**src/rtl/mem_line_sequencer.sv**
```systemverilog
// mem_line_sequencer
//   Splits a wide cache-line request into a short sequence of memory-controller
//   app-interface commands and write-data beats, then collects read beats back
//   into a full line and returns a single response.
//
//   Line layout: beat j of a line is data[j*BEAT_W +: BEAT_W] with byte enables
//   strb[j*BEAT_W/8 +: BEAT_W/8]. Command k covers beats
//   k*BEATS_PER_CMD .. k*BEATS_PER_CMD+BEATS_PER_CMD-1 and targets app address
//   {addr, ADDR_LSB zeros} + k*CMD_ADDR_INC, wrapping at the port width.
//
//   Optional build macro:
//     MEM_SEQ_MASK_SKIP_EN - write commands whose byte enables are all zero are
//                            not issued at all (no command, no data beats).
//                            Undefined: every command and beat is issued and
//                            fully masked beats go out with mask all ones.
//
// Ports
//   i_clk, i_rst          clock, synchronous active-high reset
//   i_req_* / o_req_ready line request (we, line addr, byte strobes, line data)
//   o_rsp_* / i_rsp_ready line response (write ack flag, read line data)
//   o_app_en/cmd/addr     app command channel, i_app_rdy accepts
//   o_app_wdf_*           app write-data channel, i_app_wdf_rdy accepts
//   i_app_rd_data*        app read-data return
//   o_err                 sticky: read data arrived while no read was pending
module mem_line_sequencer #(
  parameter int ADDR_W        = 23,
  parameter int ADDR_LSB      = 4,
  parameter int BEAT_W        = 64,
  parameter int BEATS_PER_CMD = 2,
  parameter int CMDS_PER_LINE = 2,
  parameter int CMD_ADDR_INC  = 8,
  localparam int LINE_W       = BEAT_W * BEATS_PER_CMD * CMDS_PER_LINE,
  localparam int STRB_W       = LINE_W / 8
) (
  input  logic                       i_clk,
  input  logic                       i_rst,
  input  logic                       i_req_valid,
  output logic                       o_req_ready,
  input  logic                       i_req_we,
  input  logic [ADDR_W-1:0]          i_req_addr,
  input  logic [STRB_W-1:0]          i_req_strb,
  input  logic [LINE_W-1:0]          i_req_data,
  output logic                       o_rsp_valid,
  input  logic                       i_rsp_ready,
  output logic                       o_rsp_we,
  output logic [LINE_W-1:0]          o_rsp_data,
  output logic                       o_app_en,
  output logic [2:0]                 o_app_cmd,
  output logic [ADDR_W+ADDR_LSB-1:0] o_app_addr,
  input  logic                       i_app_rdy,
  output logic [BEAT_W-1:0]          o_app_wdf_data,
  output logic [BEAT_W/8-1:0]        o_app_wdf_mask,
  output logic                       o_app_wdf_wren,
  output logic                       o_app_wdf_end,
  input  logic                       i_app_wdf_rdy,
  input  logic [BEAT_W-1:0]          i_app_rd_data,
  input  logic                       i_app_rd_data_valid,
  input  logic                       i_app_rd_data_end,
  output logic                       o_err
);

  localparam int NBEATS = BEATS_PER_CMD * CMDS_PER_LINE;
  localparam int BEAT_B = BEAT_W / 8;
  localparam int CMD_B  = BEATS_PER_CMD * BEAT_B;
  localparam int APP_AW = ADDR_W + ADDR_LSB;
  localparam int CW     = $clog2(CMDS_PER_LINE + 1);
  localparam int WBW    = $clog2(BEATS_PER_CMD + 1);
  localparam int RCW    = $clog2(NBEATS + 1);

  typedef enum logic [2:0] {
    IDLE    = 3'd0,
    WR      = 3'd1,
    RD_CMD  = 3'd2,
    RD_DATA = 3'd3,
    RESP    = 3'd4
  } state_t;

  state_t state, state_nxt;

  // request capture
  logic [ADDR_W-1:0] addr_q;
  logic [STRB_W-1:0] strb_q;
  logic [LINE_W-1:0] wdata_q;

  // response
  logic [LINE_W-1:0] rsp_data_q;
  logic              rsp_we_q;
  logic              err_q;

  // sequencing counters
  logic [CW-1:0]  cmd_idx;    // current command within the line
  logic [WBW-1:0] wbeat;      // write beat within the current command
  logic           cmd_acc;    // current write command already accepted
  logic           beats_acc;  // all beats of current write command accepted
  logic [RCW-1:0] rd_cnt;     // read beats collected so far

  logic           req_fire;
  logic           cmd_fire;
  logic           beat_fire;
  logic           last_beat;
  logic           last_cmd;
  logic           wr_none;
  logic           wr_step;
  logic [CW-1:0]  wr_first_idx;
  logic [CW-1:0]  wr_next_idx;
  logic           rd_take;
  logic [RCW-1:0] rd_cnt_nxt;
  logic           rd_full_nxt;
  logic [RCW-1:0] wr_beat_idx;

  // The end-of-burst marker is redundant with the beat count kept here.
  logic unused_rd_end;
  assign unused_rd_end = i_app_rd_data_end;

`ifdef MEM_SEQ_MASK_SKIP_EN
  // First command at or after 'from' that has at least one enabled byte;
  // CMDS_PER_LINE when none remain.
  function automatic logic [CW-1:0] next_cmd(input logic [CW-1:0] from,
                                             input logic [STRB_W-1:0] strb);
    logic [CW-1:0] res;
    res = CW'(CMDS_PER_LINE);
    for (int k = CMDS_PER_LINE - 1; k >= 0; k--) begin
      if ((CW'(k) >= from) && (strb[k*CMD_B +: CMD_B] != '0)) res = CW'(k);
    end
    return res;
  endfunction

  assign wr_first_idx = next_cmd('0, i_req_strb);
  assign wr_next_idx  = next_cmd(cmd_idx + CW'(1), strb_q);
`else
  assign wr_first_idx = '0;
  assign wr_next_idx  = cmd_idx + CW'(1);
`endif

  assign req_fire    = i_req_valid && o_req_ready;
  assign cmd_fire    = o_app_en && i_app_rdy;
  assign beat_fire   = o_app_wdf_wren && i_app_wdf_rdy;
  assign last_beat   = (wbeat == WBW'(BEATS_PER_CMD - 1));
  assign last_cmd    = (cmd_idx == CW'(CMDS_PER_LINE - 1));
  // Only reachable with mask skipping: no command left to issue.
  assign wr_none     = (cmd_idx == CW'(CMDS_PER_LINE));
  // Command and its data beats finish independently, in either order or together.
  assign wr_step     = (state == WR) && !wr_none &&
                       (cmd_acc || cmd_fire) &&
                       (beats_acc || (beat_fire && last_beat));
  assign rd_take     = i_app_rd_data_valid &&
                       ((state == RD_CMD) || (state == RD_DATA)) &&
                       (rd_cnt != RCW'(NBEATS));
  assign rd_cnt_nxt  = rd_cnt + RCW'(rd_take);
  assign rd_full_nxt = (rd_cnt_nxt == RCW'(NBEATS));
  assign wr_beat_idx = RCW'(cmd_idx) * RCW'(BEATS_PER_CMD) + RCW'(wbeat);

  assign o_app_addr  = {addr_q, {ADDR_LSB{1'b0}}} +
                       APP_AW'(cmd_idx) * APP_AW'(CMD_ADDR_INC);
  assign o_rsp_data  = rsp_data_q;
  assign o_rsp_we    = rsp_we_q;
  assign o_err       = err_q;

  // State register
  always_ff @(posedge i_clk) begin
    if (i_rst) state <= IDLE;
    else       state <= state_nxt;
  end

  // Next-state logic
  always_comb begin
    state_nxt = state;
    case (state)
      IDLE: begin
        if (req_fire) state_nxt = i_req_we ? WR : RD_CMD;
      end
      WR: begin
        if (wr_none || (wr_step && (wr_next_idx == CW'(CMDS_PER_LINE))))
          state_nxt = RESP;
      end
      RD_CMD: begin
        // A beat arriving alongside the last command still counts here.
        if (cmd_fire && last_cmd) state_nxt = rd_full_nxt ? RESP : RD_DATA;
      end
      RD_DATA: begin
        if (rd_full_nxt) state_nxt = RESP;
      end
      RESP: begin
        if (i_rsp_ready) state_nxt = IDLE;
      end
      default: state_nxt = IDLE;
    endcase
  end

  // Output logic
  always_comb begin
    o_req_ready    = (state == IDLE) && !i_rst;
    o_rsp_valid    = (state == RESP);
    o_app_en       = ((state == WR) && !wr_none && !cmd_acc) || (state == RD_CMD);
    o_app_cmd      = (state == RD_CMD) ? 3'b001 : 3'b000;
    o_app_wdf_wren = (state == WR) && !wr_none && !beats_acc;
    o_app_wdf_end  = o_app_wdf_wren && last_beat;
    o_app_wdf_data = '0;
    o_app_wdf_mask = '0;
    for (int j = 0; j < NBEATS; j++) begin
      if (wr_beat_idx == RCW'(j)) begin
        o_app_wdf_data = wdata_q[j*BEAT_W +: BEAT_W];
        o_app_wdf_mask = ~strb_q[j*BEAT_B +: BEAT_B];
      end
    end
  end

  // Write line and strobes: plain data, loaded on acceptance only
  always_ff @(posedge i_clk) begin
    if (req_fire) begin
      strb_q  <= i_req_strb;
      wdata_q <= i_req_data;
    end
  end

  // Sequencing counters, response registers and error flag
  always_ff @(posedge i_clk) begin
    if (i_rst) begin
      addr_q     <= '0;
      cmd_idx    <= '0;
      wbeat      <= '0;
      cmd_acc    <= 1'b0;
      beats_acc  <= 1'b0;
      rd_cnt     <= '0;
      rsp_we_q   <= 1'b0;
      rsp_data_q <= '0;
      err_q      <= 1'b0;
    end else begin
      if (i_app_rd_data_valid && (state != RD_CMD) && (state != RD_DATA))
        err_q <= 1'b1;

      if (req_fire) begin
        addr_q    <= i_req_addr;
        rsp_we_q  <= i_req_we;
        cmd_idx   <= i_req_we ? wr_first_idx : '0;
        wbeat     <= '0;
        cmd_acc   <= 1'b0;
        beats_acc <= 1'b0;
        rd_cnt    <= '0;
      end

      if (state == WR) begin
        if (wr_step) begin
          cmd_idx   <= wr_next_idx;
          wbeat     <= '0;
          cmd_acc   <= 1'b0;
          beats_acc <= 1'b0;
        end else begin
          if (cmd_fire) cmd_acc <= 1'b1;
          if (beat_fire) begin
            if (last_beat) beats_acc <= 1'b1;
            else           wbeat     <= wbeat + WBW'(1);
          end
        end
      end

      if ((state == RD_CMD) && cmd_fire) cmd_idx <= cmd_idx + CW'(1);

      if (rd_take) begin
        rd_cnt <= rd_cnt_nxt;
        for (int j = 0; j < NBEATS; j++) begin
          if (rd_cnt == RCW'(j)) rsp_data_q[j*BEAT_W +: BEAT_W] <= i_app_rd_data;
        end
      end
    end
  end

endmodule
```
**config.mk**
```make
export PLATFORM = asap7
export DESIGN_NAME = mem_line_sequencer
export DESIGN_NICKNAME = d
export VERILOG_FILES = /design/src/rtl/mem_line_sequencer.sv
export SDC_FILE = /design/constraint.sdc
export NUM_CORES = 1
export LEC_CHECK = 0
export ABC_AREA = 1
export BUFFER_PORTS_ARGS = -buffer_cell BUFx2_ASAP7_75t_R
export CAP_MARGIN = 25
export CORE_MARGIN = 1
export CORE_UTILIZATION = 40
export CORNER = BC
export DETAILED_ROUTE_END_ITERATION = 12
export GPL_TIMING_DRIVEN = 1
export RECOVER_POWER = 100
export SYNTH_ARGS = -nofsm -noshare
export SYNTH_HDL_FRONTEND = slang
export SYNTH_SLANG_ARGS = --single-unit
```
**constraint.sdc**
```tcl
# times in ps, capacitances in fF
create_clock -name i_clk -period 300 [get_ports i_clk]
set_clock_uncertainty 15 [all_clocks]
set_input_delay 75 -clock i_clk [delete_from_list [all_inputs] [get_ports i_clk]]
set_output_delay 75 -clock i_clk [all_outputs]
set_load 5 [all_outputs]
```
**asap7_excerpts/config.mk**
```make
# Some lines of asap7/config.mk
# A value set with ?= is a default, which the design's own settings replace.
export DONT_USE_CELLS          = *x1p*_ASAP7* *xp*_ASAP7*
export DONT_USE_CELLS          += SDF* ICG*
export MIN_ROUTING_LAYER       ?= M2
export MIN_CLK_ROUTING_LAYER   ?= M4
export MAX_ROUTING_LAYER       ?= M7
```
**asap7_excerpts/tech.lef**
```lef
# Some lines of asap7/lef/asap7_tech_1x_201209.lef
LAYER M1
  TYPE ROUTING ;
  DIRECTION VERTICAL ;
  PITCH 0.036 ;
  WIDTH 0.018 ;
END M1
LAYER M2
  TYPE ROUTING ;
  DIRECTION HORIZONTAL ;
  WIDTH 0.018 ;
  PITCH 0.045 0.036 ;
END M2
LAYER M3
  TYPE ROUTING ;
  DIRECTION VERTICAL ;
  PITCH 0.036 ;
  WIDTH 0.018 ;
END M3
LAYER M4
  TYPE ROUTING ;
  DIRECTION HORIZONTAL ;
  PITCH 0.048 ;
  WIDTH 0.024 ;
END M4
LAYER M5
  TYPE ROUTING ;
  DIRECTION VERTICAL ;
  PITCH 0.048 ;
  WIDTH 0.024 ;
END M5
LAYER M6
  TYPE ROUTING ;
  DIRECTION HORIZONTAL ;
  PITCH 0.064 ;
  WIDTH 0.032 ;
END M6
LAYER M7
  TYPE ROUTING ;
  DIRECTION VERTICAL ;
  PITCH 0.064 ;
  WIDTH 0.032 ;
  TYPE ROUTING ;
  DIRECTION VERTICAL ;
END M7
# Some lines of asap7/lef/asap7sc7p5t_28_R_1x_220121a.lef
SITE asap7sc7p5t
  CLASS CORE ;
  SIZE 0.054 BY 0.270 ;
END asap7sc7p5t
```
**asap7_excerpts/setRC.tcl**
```tcl
# Some lines of asap7/setRC.tcl
# kohm/um and fF/um, for estimates until the routed wires are extracted.
set_layer_rc -layer M2 -resistance 4.62311E-02 -capacitance 1.84542E-01
set_layer_rc -layer M3 -resistance 3.63251E-02 -capacitance 1.53955E-01
set_layer_rc -layer M4 -resistance 2.03083E-02 -capacitance 1.89434E-01
set_layer_rc -layer M5 -resistance 1.93005E-02 -capacitance 1.71593E-01
set_layer_rc -layer M6 -resistance 1.18619E-02 -capacitance 1.76146E-01
set_layer_rc -layer M7 -resistance 1.25311E-02 -capacitance 1.47030E-01
set_wire_rc -signal -resistance 3.23151E-02 -capacitance 1.73323E-01
set_wire_rc -clock -resistance 5.13971E-02 -capacitance 1.44549E-01
```
**asap7_excerpts/cells.lib**
```liberty
/* Excerpt of the cell library that the flow read, with its values unchanged. Cells: for some kinds
   of gate, the type with the most instances after synthesis of run 1. Some cells of the worst setup
   path after synthesis of run 1 are included. Delay tables are given for some arcs of that path,
   cut to the rows and columns near its slews and loads. Units and nominal conditions, the same in
   each file, are given once. Other cells, attributes and tables are omitted. */
/* asap7/lib/NLDM/asap7sc7p5t_AO_RVT_FF_nldm_211120.lib.gz */
library (asap7sc7p5t_AO_RVT_FF_nldm_211120) {
  delay_model : table_lookup;
  capacitive_load_unit (1,ff);
  leakage_power_unit : "1pW";
  time_unit : "1ps";
  voltage_unit : "1V";
  nom_temperature : 0;
  nom_voltage : 0.77;
  operating_conditions (PVT_0P77V_0C) {
    process : 1;
    temperature : 0;
    voltage : 0.77;
  }
  cell (AO21x1_ASAP7_75t_R) {
    area : 0.08748;
    leakage_power () {
      value : 82.0151;
    }
    pin (Y) {
      direction : output;
      function : "(A1 * A2) + (B)";
      max_capacitance : 46.08;
    }
    pin (A1) {
      direction : input;
      capacitance : 0.620008;
    }
    pin (A2) {
      direction : input;
      capacitance : 0.634173;
    }
    pin (B) {
      direction : input;
      capacitance : 0.634463;
    }
  }
}
/* asap7/lib/NLDM/asap7sc7p5t_INVBUF_RVT_FF_nldm_220122.lib.gz */
library (asap7sc7p5t_INVBUF_RVT_FF_nldm_211120) {
  lu_table_template (delay_template_7x7_x1) {
    variable_1 : input_net_transition;
    variable_2 : total_output_net_capacitance;
  }
  cell (BUFx2_ASAP7_75t_R) {
    area : 0.0729;
    pin (Y) {
      direction : output;
      function : "A";
      max_capacitance : 92.16;
      timing () {
        related_pin : "A";
        timing_sense : positive_unate;
        timing_type : combinational;
        cell_fall (delay_template_7x7_x1) {
          index_1 ("20, 40");
          index_2 ("1.44, 2.88, 5.76, 11.52");
          values ( \
            "18.1586, 20.3794, 24.1683, 31.066", \
            "22.9131, 25.2633, 29.1814, 36.1697" \
          );
        }
      }
    }
    pin (A) {
      direction : input;
      capacitance : 0.577042;
    }
  }
  cell (INVx1_ASAP7_75t_R) {
    area : 0.04374;
    leakage_power () {
      value : 32.6162;
    }
    pin (Y) {
      direction : output;
      function : "!A";
      max_capacitance : 46.08;
    }
    pin (A) {
      direction : input;
      capacitance : 0.683716;
    }
  }
}
/* asap7/lib/NLDM/asap7sc7p5t_SIMPLE_RVT_FF_nldm_211120.lib.gz */
library (asap7sc7p5t_SIMPLE_RVT_FF_nldm_250407) {
  lu_table_template (delay_template_7x7) {
    variable_1 : input_net_transition;
    variable_2 : total_output_net_capacitance;
  }
  cell (AND2x2_ASAP7_75t_R) {
    area : 0.08748;
    pin (Y) {
      direction : output;
      function : "(A * B)";
      max_capacitance : 92.16;
      timing () {
        related_pin : "A";
        timing_sense : positive_unate;
        timing_type : combinational;
        cell_fall (delay_template_7x7) {
          index_1 ("10, 20");
          index_2 ("1.44, 2.88");
          values ( \
            "16.4898, 18.7461", \
            "19.8157, 22.0731" \
          );
        }
      }
    }
    pin (A) {
      direction : input;
      capacitance : 0.565527;
    }
    pin (B) {
      direction : input;
      capacitance : 0.577011;
    }
  }
  cell (AND3x1_ASAP7_75t_R) {
    area : 0.08748;
    cell_leakage_power : 64.4823;
    leakage_power () {
      value : 64.4823;
    }
    pin (Y) {
      direction : output;
      function : "(A * B * C)";
      max_capacitance : 46.08;
    }
    pin (A) {
      direction : input;
      capacitance : 0.653322;
    }
    pin (B) {
      direction : input;
      capacitance : 0.612447;
    }
    pin (C) {
      direction : input;
      capacitance : 0.645417;
    }
  }
  cell (NAND2x1_ASAP7_75t_R) {
    area : 0.08748;
    cell_leakage_power : 73.0228;
    leakage_power () {
      value : 73.0228;
    }
    pin (Y) {
      direction : output;
      function : "(!A) + (!B)";
      max_capacitance : 46.08;
    }
    pin (A) {
      direction : input;
      capacitance : 1.07898;
    }
    pin (B) {
      direction : input;
      capacitance : 1.08055;
    }
  }
  cell (XNOR2x2_ASAP7_75t_R) {
    area : 0.16038;
    pin (Y) {
      direction : output;
      function : "(A * B) + (!A * !B)";
      max_capacitance : 92.16;
      timing () {
        related_pin : "B";
        timing_sense : non_unate;
        timing_type : combinational;
        cell_rise (delay_template_7x7) {
          index_1 ("10, 20, 40, 80");
          index_2 ("2.88, 5.76");
          values ( \
            "24.0141, 28.081", \
            "26.647, 30.717", \
            "30.251, 34.3231", \
            "35.4639, 39.5367" \
          );
        }
      }
    }
    pin (A) {
      direction : input;
      capacitance : 1.08224;
    }
    pin (B) {
      direction : input;
      capacitance : 1.01434;
    }
  }
}
/* asap7/lib/NLDM/asap7sc7p5t_SEQ_RVT_FF_nldm_220123.lib */
library (asap7sc7p5t_SEQ_RVT_FF_nldm_220123) {
  lu_table_template (delay_template_7x7) {
    variable_1 : input_net_transition;
    variable_2 : total_output_net_capacitance;
  }
  cell (DFFHQNx1_ASAP7_75t_R) {
    area : 0.2916;
    leakage_power () {
      value : 150.698;
    }
    pin (QN) {
      direction : output;
      function : "IQN";
      max_capacitance : 46.08;
      timing () {
        related_pin : "CLK";
        timing_sense : non_unate;
        timing_type : rising_edge;
        cell_rise (delay_template_7x7) {
          index_1 ("5, 10, 20");
          index_2 ("2.88, 5.76, 11.52");
          values ( \
            "42.5329, 51.6495, 67.6078", \
            "44.0722, 53.2093, 69.1807", \
            "46.6707, 55.7888, 71.7458" \
          );
        }
      }
    }
    pin (CLK) {
      direction : input;
      capacitance : 0.52201;
    }
    pin (D) {
      direction : input;
      capacitance : 0.62135;
    }
    ff (IQN,IQNN) {
      clocked_on : "CLK";
      next_state : "!D";
    }
  }
}
```
# Cells and area after synthesis of run 1, for the excerpt's cell types
# synth_cell_usage
cell_type	n	area_um2
DFFHQNx1	581	169.420
INVx1	553	24.188
AO21x1	375	32.805
AND3x1	287	25.107
NAND2x1	217	18.983
BUFx2	161	11.737
AND2x2	78	6.823
XNOR2x2	1	0.160
types not in the excerpt (31)	593	68.599
all cells	2846	357.822

# Cell delays on the worst setup path before layout of run 1
# OpenSTA, ideal clock, no wires.
# synth_launch
path_type	register to output
launch_clock_arrival_ps	0.0
# synth_arcs
cell_type	pins	edges	in_slew_ps	load_fF	arc_delay_ps
DFFHQNx1	CLK -> QN	rise -> rise	0.0	4.49	46.1
XNOR2x2	B -> Y	rise -> rise	34.9	3.50	30.2
NOR2x1	B -> Y	rise -> fall	15.3	5.10	19.5
BUFx2	A -> Y	fall -> fall	30.1	5.54	26.4
AND2x2	A -> Y	fall -> fall	17.3	0.63	17.7
AO21x1	B -> Y	fall -> fall	5.5	0.53	14.5
AO221x1	C -> Y	fall -> fall	6.6	5.00	33.6
# synth_path_end
t_arrival_ps	188.0
t_required_ps	210.0
setup_slack_ps	22.0

==> results_dict.tcl, run 1 <==
set metrics [dict create \
    crit_arrival_ps 291 \
    p_int_uw 7790 \
    relSlewSlack 0.479 \
    synth_top_area_share 0.473 \
    overflow 0 \
    coreArea_um2 887 \
    worstSetupEndpointType "primary output" \
    synth-seq-area-share 0.473 \
    fin_ws_ps -81.3 \
    die_w_um 31.9 \
    period_share 1.27 \
    power_density_nw_per_um2 25200 \
    num_antenna_cells 0 \
    die_h_um 31.9 \
    crit_type "reg2out" \
    holdPathStages 3 \
    num_rows 110 \
    synth_adder_area_share 0 \
    setup_violations 202 \
    synth_top_cell_by_area "DFFHQNx1" \
    fmaxAchievable_ghz 2.62 \
    area_growth_pct 28.9 \
    syn_area_per_cell_um2 0.126 \
    drive_gt1_frac 0.448 \
    leakagePower_uw 0.296 \
    drt_iter0_drc 890 \
    gp_congestion 0.592 \
    stdcell_area_um2 461 \
    r2r_cells 8 \
    status "complete, but fails checks" \
    cts_tree "built" \
    critPathLaunchType "flop" \
    syn_area_um2 358 \
    synthCells 2846 \
    grt_pass1_wl_um 15200 \
    rrSetupSlack_ps -8 \
    pwr-share-seq 0.412 \
    synth_most_common_cell "DFFHQNx1" \
    cts_made_buffers 31 \
    rsz0062_at_grt "yes" \
    drtAntennaViolNets 0 \
    ys_top_cells_by_area "DFFHQNx1, AO21x1, AND3x1" \
    synthXorXnorAreaFrac 0.00905 \
    dp_hpwl_um 7710 \
    grt_max_degree 98 \
    grt_pass1_vias 26407 \
    swShare 0.331 \
    violations "setup timing" \
    drt-total-wl_um 10600 \
    synth_comb_area_leader "compound AO/OA/AOI/OAI gates" \
    p_sw_uw 3850 \
    min_path_type "in2reg" \
    comb_power_share 0.388 \
    via_count 29161 \
    r2r_start "state[2]$_SDFFE_PP0P_" \
    drc 0 \
    crit_end "o_app_addr[17]" \
    via_per_inst 6.93 \
    cts_root_buffer "BUFx8" \
    clk_latency_ps 79 \
    ys_ff_latch 581 \
    cp_max_fo 3 \
    grtUsageTotal 0.119 \
    cts_sinks 581 \
    initial_utilization 0.403 \
    tns_ps -6912 \
    synth_compound_area_frac 0.234 \
    startpoint "cmd_idx[1]$_SDFF_PP0_" \
    cts_max_path_buffers 3 \
    fin_crit_ps 381 \
    synth_common_cells "DFFHQNx1, INVx1, AO21x1, AND3x1, NAND2x1" \
    drv_slew 0 \
    worst_ep_required_time_ps 210 \
    nFillCells 4632 \
    nets 4294 \
    drv_cap 0 \
    synthFlopType "DFFHQNx1" \
    wire_per_inst_um 2.52 \
    finalHoldViolCount 0 \
    worstMarginPinSlew_ps 167 \
    io_pins 749 \
    path_clk_slew_ps 20 \
    rr_endpoint "o_rsp_data[80]$_SDFFE_PP0P_" \
    dpl-instance-area_um2 412 \
    synth-warning-count 1 \
    synthArstFlopShare 0 \
    drt_first_pass_iters 6 \
    die-area_um2 1020 \
    peakVddDrop_mv 9.35 \
    pwr-share-clk 0.199 \
    htreeDepth 1 \
    synth_cell_type_count 39 \
    synthSimpleGateAreaFrac 0.165 \
    io_buffer_count 742 \
]
-- flip-flops by register name, summed over array words and instances (netlist names) --
register and cells:
o_rsp_we 1, wbeat 2, o_err 1, addr_q 23, cmd_idx 2, o_rsp_data 256, cmd_acc 1, beats_acc 1
strb_q 32, rd_cnt 3, state 3, wdata_q 256
-- worst max-delay path: stages, from the launching register on --
cell and delay (ps):
DFFHQNx1 42, BUFx3 17, NOR2x2 9, AND2x4 17, NAND2x2 11, NOR3x2 16, BUFx3 19, NAND2x2 8
NOR2x1 12, NAND2x1 15, XOR2x2 28, BUFx6f 14
-- power by group through the flow --
stage | Sequential (uW) | Clock [uW] | Combinational (uW)
finish | 4800 | 2320 | 4520
global route | 4840 | 2420 | 4710
floorplan | 4890 | 0 | 3280
CTS | 4810 | 2340 | 4500
detailed placement | 4920 | 0 | 4150
global placement | 4910 | 0 | 4150
-- worst min path at each step --
stage                                start                      to  slack (ps)
finish                     i_req_data[139]  wdata_q[139]$_DFFE_PP_           5
global route               i_req_data[139]  wdata_q[139]$_DFFE_PP_         0.5
CTS                         i_req_data[62]   wdata_q[62]$_DFFE_PP_        0.01
detailed placement  wdata_q[155]$_DFFE_PP_  wdata_q[155]$_DFFE_PP_          29
global placement    wdata_q[233]$_DFFE_PP_  wdata_q[233]$_DFFE_PP_          29
floorplan           wdata_q[165]$_DFFE_PP_  wdata_q[165]$_DFFE_PP_          28
-- metal layers --
metal  wire (um)  GRT usage  share of wire  up-vias
M5           650     0.0376          0.061        8
M1             -          -              -    11373
M2          4110      0.281           0.39    15335
M7             0          0              0        -
M3          4380      0.211           0.41     1968
M4          1480     0.0599           0.14      471
M6             0          0              0        6
-- cells in the final DEF (no fill, tap or decap), types with 9 or more instances in the layout --
master	netlist	layout
BUFx6f	4	43
AO22x1	11	10
AND2x4	2	19
NOR2x2	5	9
OA211x2	198	198
BUFx2	161	1047
BUFx4f	18	14
AO21x1	375	375
NOR2x1	49	45
OA21x2	133	133
BUFx3	39	143
AND3x1	287	283
AO221x1	72	72
AND2x2	78	61
DFFHQNx1	581	579
NAND2x1	217	218
XOR2x2	17	17
INVx1	553	555
BUFx16f	0	28
-- per-stage QoR --
step / utilization / total power (uW) / std cells / setup slack (ps) / hold slack [ps]
3_5_place_dp: 0.465 / 9070 / 3740 / 2.39 / 29.1
6_report: 0.520 / 11600 / 4207 / -81.3 / 5.39
4_1_cts: 0.519 / 11700 / 4192 / -84.7 / 0.0140
2_1_floorplan: - / 8170 / 2850 / 22.0 / 28.1
5_1_grt: 0.520 / 12000 / 4207 / -93.6 / 0.484
3_3_place_gp: 0.465 / 9060 / 3740 / 4.48 / 29.0
-- kinds of logic after synthesis --
family	count (synthesis)
buffers and inverters	780
XOR/XNOR	20
AND/OR/NAND/NOR	658
AO/OA/AOI/OAI	806
other	1
flip-flops	581
-- cell type report --
cell class	instances	area, um2	share of cell area
clock inverters	11	1.34	0.00291
multi-input cells	1485	148	0.320
inverters	558	24.5	0.0531
repair buffers	1248	97.5	0.211
well taps	276	8.05	0.0174
tie cells	5	0.219	0.000474
flip-flops and latches	581	169	0.367
clock buffers	43	12.5	0.0272
-- timing repair --
action | CTS | global route
setup buffers | 20 | 11
hold buffers | 373 | 4
endpoints found under the hold margin | 466 | 4
gates resized for setup | 175 | 20
pin swaps | 33 | 19
setup endpoints to repair | 98 | 101
cloned | 7 | 0
No activity file was read; power rests on OpenSTA's default activity.
==> run 2: changes to the inputs <==
- ABC_AREA: 1 -> not set
==> run 2 against run 1 <==
  * The flow still finishes with violations (setup timing)
  * Worst hold slack lost 0.18 ps
  * First-iteration DRC count fell by 30%
  * Sequential share of layout area down 0.28 points
  * Non-clock buffer count increased by 131
  * Critical path depth shrank 5
  * Clock power about the same
  * Flip-flop and latch count did not move
==> results_dict.tcl, run 2 <==
set metrics [dict create \
    area_growth_pct 34.4 \
    initial_utilization 0.404 \
    cp_slowest_cell "OR4x2" \
    gp_congestion 0.573 \
    crit_type "reg2out" \
    peakVddDrop_mv 9.71 \
    io_pins 749 \
    cts_root_buffer "BUFx8" \
    fmaxAchievable_ghz 2.55 \
    grtUsageTotal 0.124 \
    ys_top_cells_by_area "DFFHQNx1, AO21x1, OA211x2" \
    m2_usage 0.272 \
    overflow 0 \
    crit_arrival_ps 302 \
    synth-warning-count 1 \
    worstMarginPinSlew_ps 185 \
    grt_pass1_vias 26787 \
    synth_comb_area_leader "compound AO/OA/AOI/OAI gates" \
    m3_wirelength_um 4870 \
    synth_compound_area_frac 0.264 \
    cp_max_fo 6 \
    num_rows 108 \
    r2r_cells 7 \
    crit_family "simple AND/OR/NAND/NOR gates" \
    die-area_um2 987 \
    grt_max_degree 109 \
    synthArstFlopShare 0 \
    grt_pass1_wl_um 15600 \
    layout_commonest_cell "BUFx2" \
    rrSetupSlack_ps -38 \
    fin_crit_ps 392 \
    rr_endpoint "wdata_q[12]$_DFFE_PP_" \
    clk_latency_ps 77 \
    num_antenna_cells 0 \
    worst_ep_required_time_ps 210 \
    grt_use_m3 0.242 \
    cts_tree "built" \
    synth_top_cell_by_area "DFFHQNx1" \
    coreArea_um2 857 \
    cts_made_buffers 31 \
    cts_max_path_buffers 3 \
    r2r_start "state[1]$_SDFFE_PP0P_" \
    power_density_nw_per_um2 26200 \
    final_cell_mix "BUFx2, DFFHQNx1, INVx1, AO21x1, OA211x2" \
    synth-seq-area-share 0.490 \
    ys_ff_latch 581 \
    drt-total-wl_um 10600 \
    drv_cap 0 \
    multi_input_area_um2 145 \
    synthCells 2604 \
    syn_area_per_cell_um2 0.133 \
    via_count 29090 \
    syn_area_um2 346 \
    drt_iter0_drc 625 \
    synthSimpleGateAreaFrac 0.144 \
    drc 0 \
    wl_m2_um 3790 \
    status "complete, but fails checks" \
    regArea_um2 169 \
    setup_violations 351 \
    htreeDepth 1 \
    via_per_inst 7.09 \
    top_usage_layer "M2" \
    cp.depth 6 \
    synth_cell_type_count 32 \
    nets 4194 \
    critPathLaunchType "flop" \
    startpoint "addr_q[3]$_SDFFE_PP0P_" \
    drt_first_pass_iters 4 \
    nFillCells 4279 \
    synth_top_area_share 0.490 \
    synth_adder_area_share 0 \
    die_h_um 31.4 \
    fin_ws_ps -92.4 \
    rsz0062_at_grt "yes" \
    cp_num_buf_inv 1 \
    wire_per_inst_um 2.59 \
    violations "setup timing" \
    drv_slew 0 \
    synth_common_cells "DFFHQNx1, INVx1, AO21x1, OA211x2, BUFx2" \
    io_buffer_count 742 \
    synthFlopType "DFFHQNx1" \
    period_share 1.31 \
    min_path_type "in2reg" \
    path_cells "OR5x1 -> OR4x1 -> OR4x2 -> OR3x1 -> XOR2x2 -> BUFx6f" \
    crit_end "o_app_addr[21]" \
    cts_sinks 581 \
    drive_gt1_frac 0.497 \
    wl_m4_um 1320 \
    relSlewSlack 0.422 \
    leakagePower_uw 0.304 \
    cpPeakStageDelay_ps 41 \
    finalHoldViolCount 0 \
    use_m4 0.0516 \
    synthXorXnorAreaFrac 0.00788 \
    worstSetupEndpointType "primary output" \
    dp_hpwl_um 7740 \
    drtAntennaViolNets 0 \
    die_w_um 31.4 \
    synth_most_common_cell "DFFHQNx1" \
    whs_ps 5.21 \
    dp_slack_ps -17.7 \
    path_clk_slew_ps 15 \
]
[run 2: worst min-delay path by stage]
stage / from / endpoint / slack, ps / cells after the start
global placement: wdata_q[205]$_DFFE_PP_ / wdata_q[205]$_DFFE_PP_ / 29 / 2
global route: i_req_data[147] / wdata_q[147]$_DFFE_PP_ / 0.7 / 3
floorplan: wdata_q[128]$_DFFE_PP_ / wdata_q[128]$_DFFE_PP_ / 28 / 2
finish: i_app_rd_data[19] / o_rsp_data[211]$_SDFFE_PP0P_ / 5 / 2
CTS: i_req_strb[13] / strb_q[13]$_DFFE_PP_ / 0.08 / 3
detailed placement: wdata_q[199]$_DFFE_PP_ / wdata_q[199]$_DFFE_PP_ / 29 / 2
[run 2: where the power goes]
part           internal (uW)  switching (uW)  total [uW]
registers               4510             583        5090
clock network           1210            1110        2320
logic                   2380            2400        4780
total                   8100            4090       12200
[run 2: logic make-up after synthesis]
group                     count (synthesis)
xor gates and xnor gates                 17
other                                     1
buffers and inverters                   601
DFF                                     581
and+or+nand+nor                         566
AOI/OAI and AO/OA                       838
[run 2: what timing repair did]
action                     4_1_cts  5_1_grt
setup buffers                   21       16
hold buffers                   454       35
gates cloned                    14        0
resized for setup              229       22
setup endpoints to repair       99      100
hold endpoints to repair       456       38
pin swaps                       39       36
[run 2: final cells by class]
cell class	instances	area share
Inverter	390	0.0369
Clock buffer	42	0.0262
Timing Repair Buffer	1379	0.239
Multi-Input combinational cell	1422	0.312
Tap cell	271	0.0170
Clock inverter	13	0.00405
Tie cell	5	0.000470
Sequential cell	581	0.365
[run 2: routing by layer]
layer  up-vias  part of all wire
M2       15487              0.36
M3        2073              0.46
M5           4             0.059
M7           -                 0
M4         492              0.12
M6           0                 0
M1       11034                 -
[run 2: worst register-to-register path, stage delays in order, from the launching register on]
cell and delay [ps]:
DFFHQNx1 57, BUFx2 22, AND3x1 24, BUFx2 20, AND3x1 71, BUFx24 49, AND2x2 60, AO21x1 11
[run 2: per-stage QoR]
stage	power [uW]	utilization	instances	instance area [um2]	setup TNS [ps]
6_report	12200	0.543	4103	465	-10331
3_3_place_gp	9370	0.473	3515	405	-175
3_5_place_dp	9390	0.473	3515	405	-145
2_1_floorplan	8380	-	2608	346	-103
4_1_cts	12200	0.540	4059	463	-7658
5_1_grt	12500	0.543	4103	465	-13598
==> run 3: changes to the inputs <==
- PLACE_DENSITY: not set -> 0.66
==> run 3 against run 2 <==
  * Clock power shrank 4%
  * Utilization shrank 0.28 points
  * Total power decreased by 0.92%
  * Via count decreased by 0.97%
  * The flow still finishes with violations (setup timing)
==> results_dict.tcl, run 3 (synthesis results as in run 2) <==
set metrics [dict create \
    status "complete, but fails checks" \
    violations "setup timing" \
    drt_first_pass_iters 5 \
    crit_type "reg2out" \
    power_density_nw_per_um2 26100 \
    fin_crit_ps 395 \
    grt_max_degree 103 \
    fin_ws_ps -94.7 \
    path_clk_slew_ps 20 \
    cp_slowest_cell "OR4x2" \
    dpl-instance-area_um2 406 \
    worstSetupEndpointType "primary output" \
    num_rows 108 \
    cts_sinks 581 \
    nets 4173 \
    worst_ep_required_time_ps 210 \
    relSlewSlack 0.443 \
    worstMarginPinSlew_ps 178 \
    drv_cap 0 \
    drv_slew 0 \
    via_per_inst 7.05 \
    die-area_um2 987 \
    cp_max_fo 7 \
    wire_per_inst_um 2.55 \
    critPathLaunchType "flop" \
    dp_hpwl_um 7380 \
    area_growth_pct 33.7 \
    fmaxAchievable_ghz 2.53 \
    drt-total-wl_um 10400 \
    grt_pass1_vias 25648 \
    layout_commonest_cell "BUFx2" \
    rsz0062_at_grt "yes" \
    final_cell_mix "BUFx2, DFFHQNx1, INVx1, AO21x1, OA211x2" \
    path_cells "OR5x1 -> OR4x1 -> OR4x2 -> OR3x1 -> XOR2x2 -> BUFx6f" \
    dp.cells 3520 \
    nFillCells 4143 \
    overflow 0 \
    multi_input_area_um2 145 \
    cts_root_buffer "BUFx8" \
    drtAntennaViolNets 0 \
    initial_utilization 0.404 \
    io_pins 749 \
    drive_gt1_frac 0.495 \
    regArea_um2 169 \
    cpPeakStageDelay_ps 41 \
    num_antenna_cells 0 \
    peakVddDrop_mv 8.85 \
    power.total_uw 12100 \
    drt_iter0_drc 702 \
    via_count 28809 \
    cts_tree "built" \
    grt_pass1_wl_um 15000 \
    die_w_um 31.4 \
    cts_max_path_buffers 3 \
    crit_arrival_ps 305 \
    cts_made_buffers 30 \
    fin_util 0.540 \
    min_path_type "in2reg" \
    htreeDepth 1 \
    clk_latency_ps 79 \
    grtUsageTotal 0.120 \
    rrSetupSlack_ps -45 \
    period_share 1.32 \
    gp_congestion 0.585 \
    stdcell_area_um2 462 \
    setup_violations 220 \
    finalHoldViolCount 0 \
    drc 0 \
    leakagePower_uw 0.303 \
    fin_cells 4084 \
    coreArea_um2 857 \
    die_h_um 31.4 \
    io_buffer_count 742 \
]
==> run 3: cell types whose count changed in the layout (fill, tap and decap cells not counted), sizes merged <==
cell / change
NOR2: +1
INV: -8
CKINVDC: -1
BUF: -11
==> run 3: per-stage QoR <==
step / hold slack, ps / setup WS (ps) / TNS, ps
after floorplan: 28.4 / -20.0 / -103
after global placement: 29.3 / -11.8 / -118
after detailed placement: 29.3 / -12.7 / -158
after CTS: 0.00309 / -94.9 / -7277
after global routing: -0.0604 / -99.9 / -11548
final: 2.32 / -94.7 / -8677
==> run 3: final timing paths <==
kind                          start                     endpoint  cells after the start
min reg2reg  wdata_q[186]$_DFFE_PP_       wdata_q[186]$_DFFE_PP_                      2
max reg2reg   state[2]$_SDFFE_PP0P_       wdata_q[202]$_DFFE_PP_                      7
max          addr_q[2]$_SDFFE_PP0P_               o_app_addr[25]                      6
min               i_app_rd_data[63]  o_rsp_data[63]$_SDFFE_PP0P_                      2
==> run 3: area by class of cell <==
cell class              count  share of cell area
clock inverters             4             0.00129
well taps                 271              0.0171
multi-input cells        1423               0.314
repair buffers           1358               0.236
flip-flops and latches    581               0.366
clock buffers              52              0.0275
tie cells                   5            0.000473
inverters                 390              0.0372
==> run 3: report_power, final <==
group	total (uW)	internal, uW	switching, uW
registers	5090	4510	583
logic	4760	2370	2390
clock network	2230	1190	1050
total	12100	8070	4010
==> run 3: timing repair <==
action,in CTS,in global routing
endpoints found under the hold margin,402,58
setup buffers,29,13
hold buffers,401,57
pin swaps,45,32
gates resized for setup,238,31
cloned,16,3
endpoints found under the setup margin,101,100
==> run 3: worst max-delay path, delay by kind of cell, from the launching register on <==
kind	cells	cell delay (ps)
xor+xnor	1	28
buf+inv	1	14
flops	1	39
simple gates	4	139
==> run 3: layer usage <==
layer | wire length [um] | up-vias | global-route usage
M5 | 583 | 2 | 0.0367
M7 | 0 | - | 0
M3 | 4810 | 2183 | 0.234
M4 | 1400 | 518 | 0.0498
M2 | 3640 | 15111 | 0.267
M6 | 0 | 0 | 0
M1 | - | 10995 | -
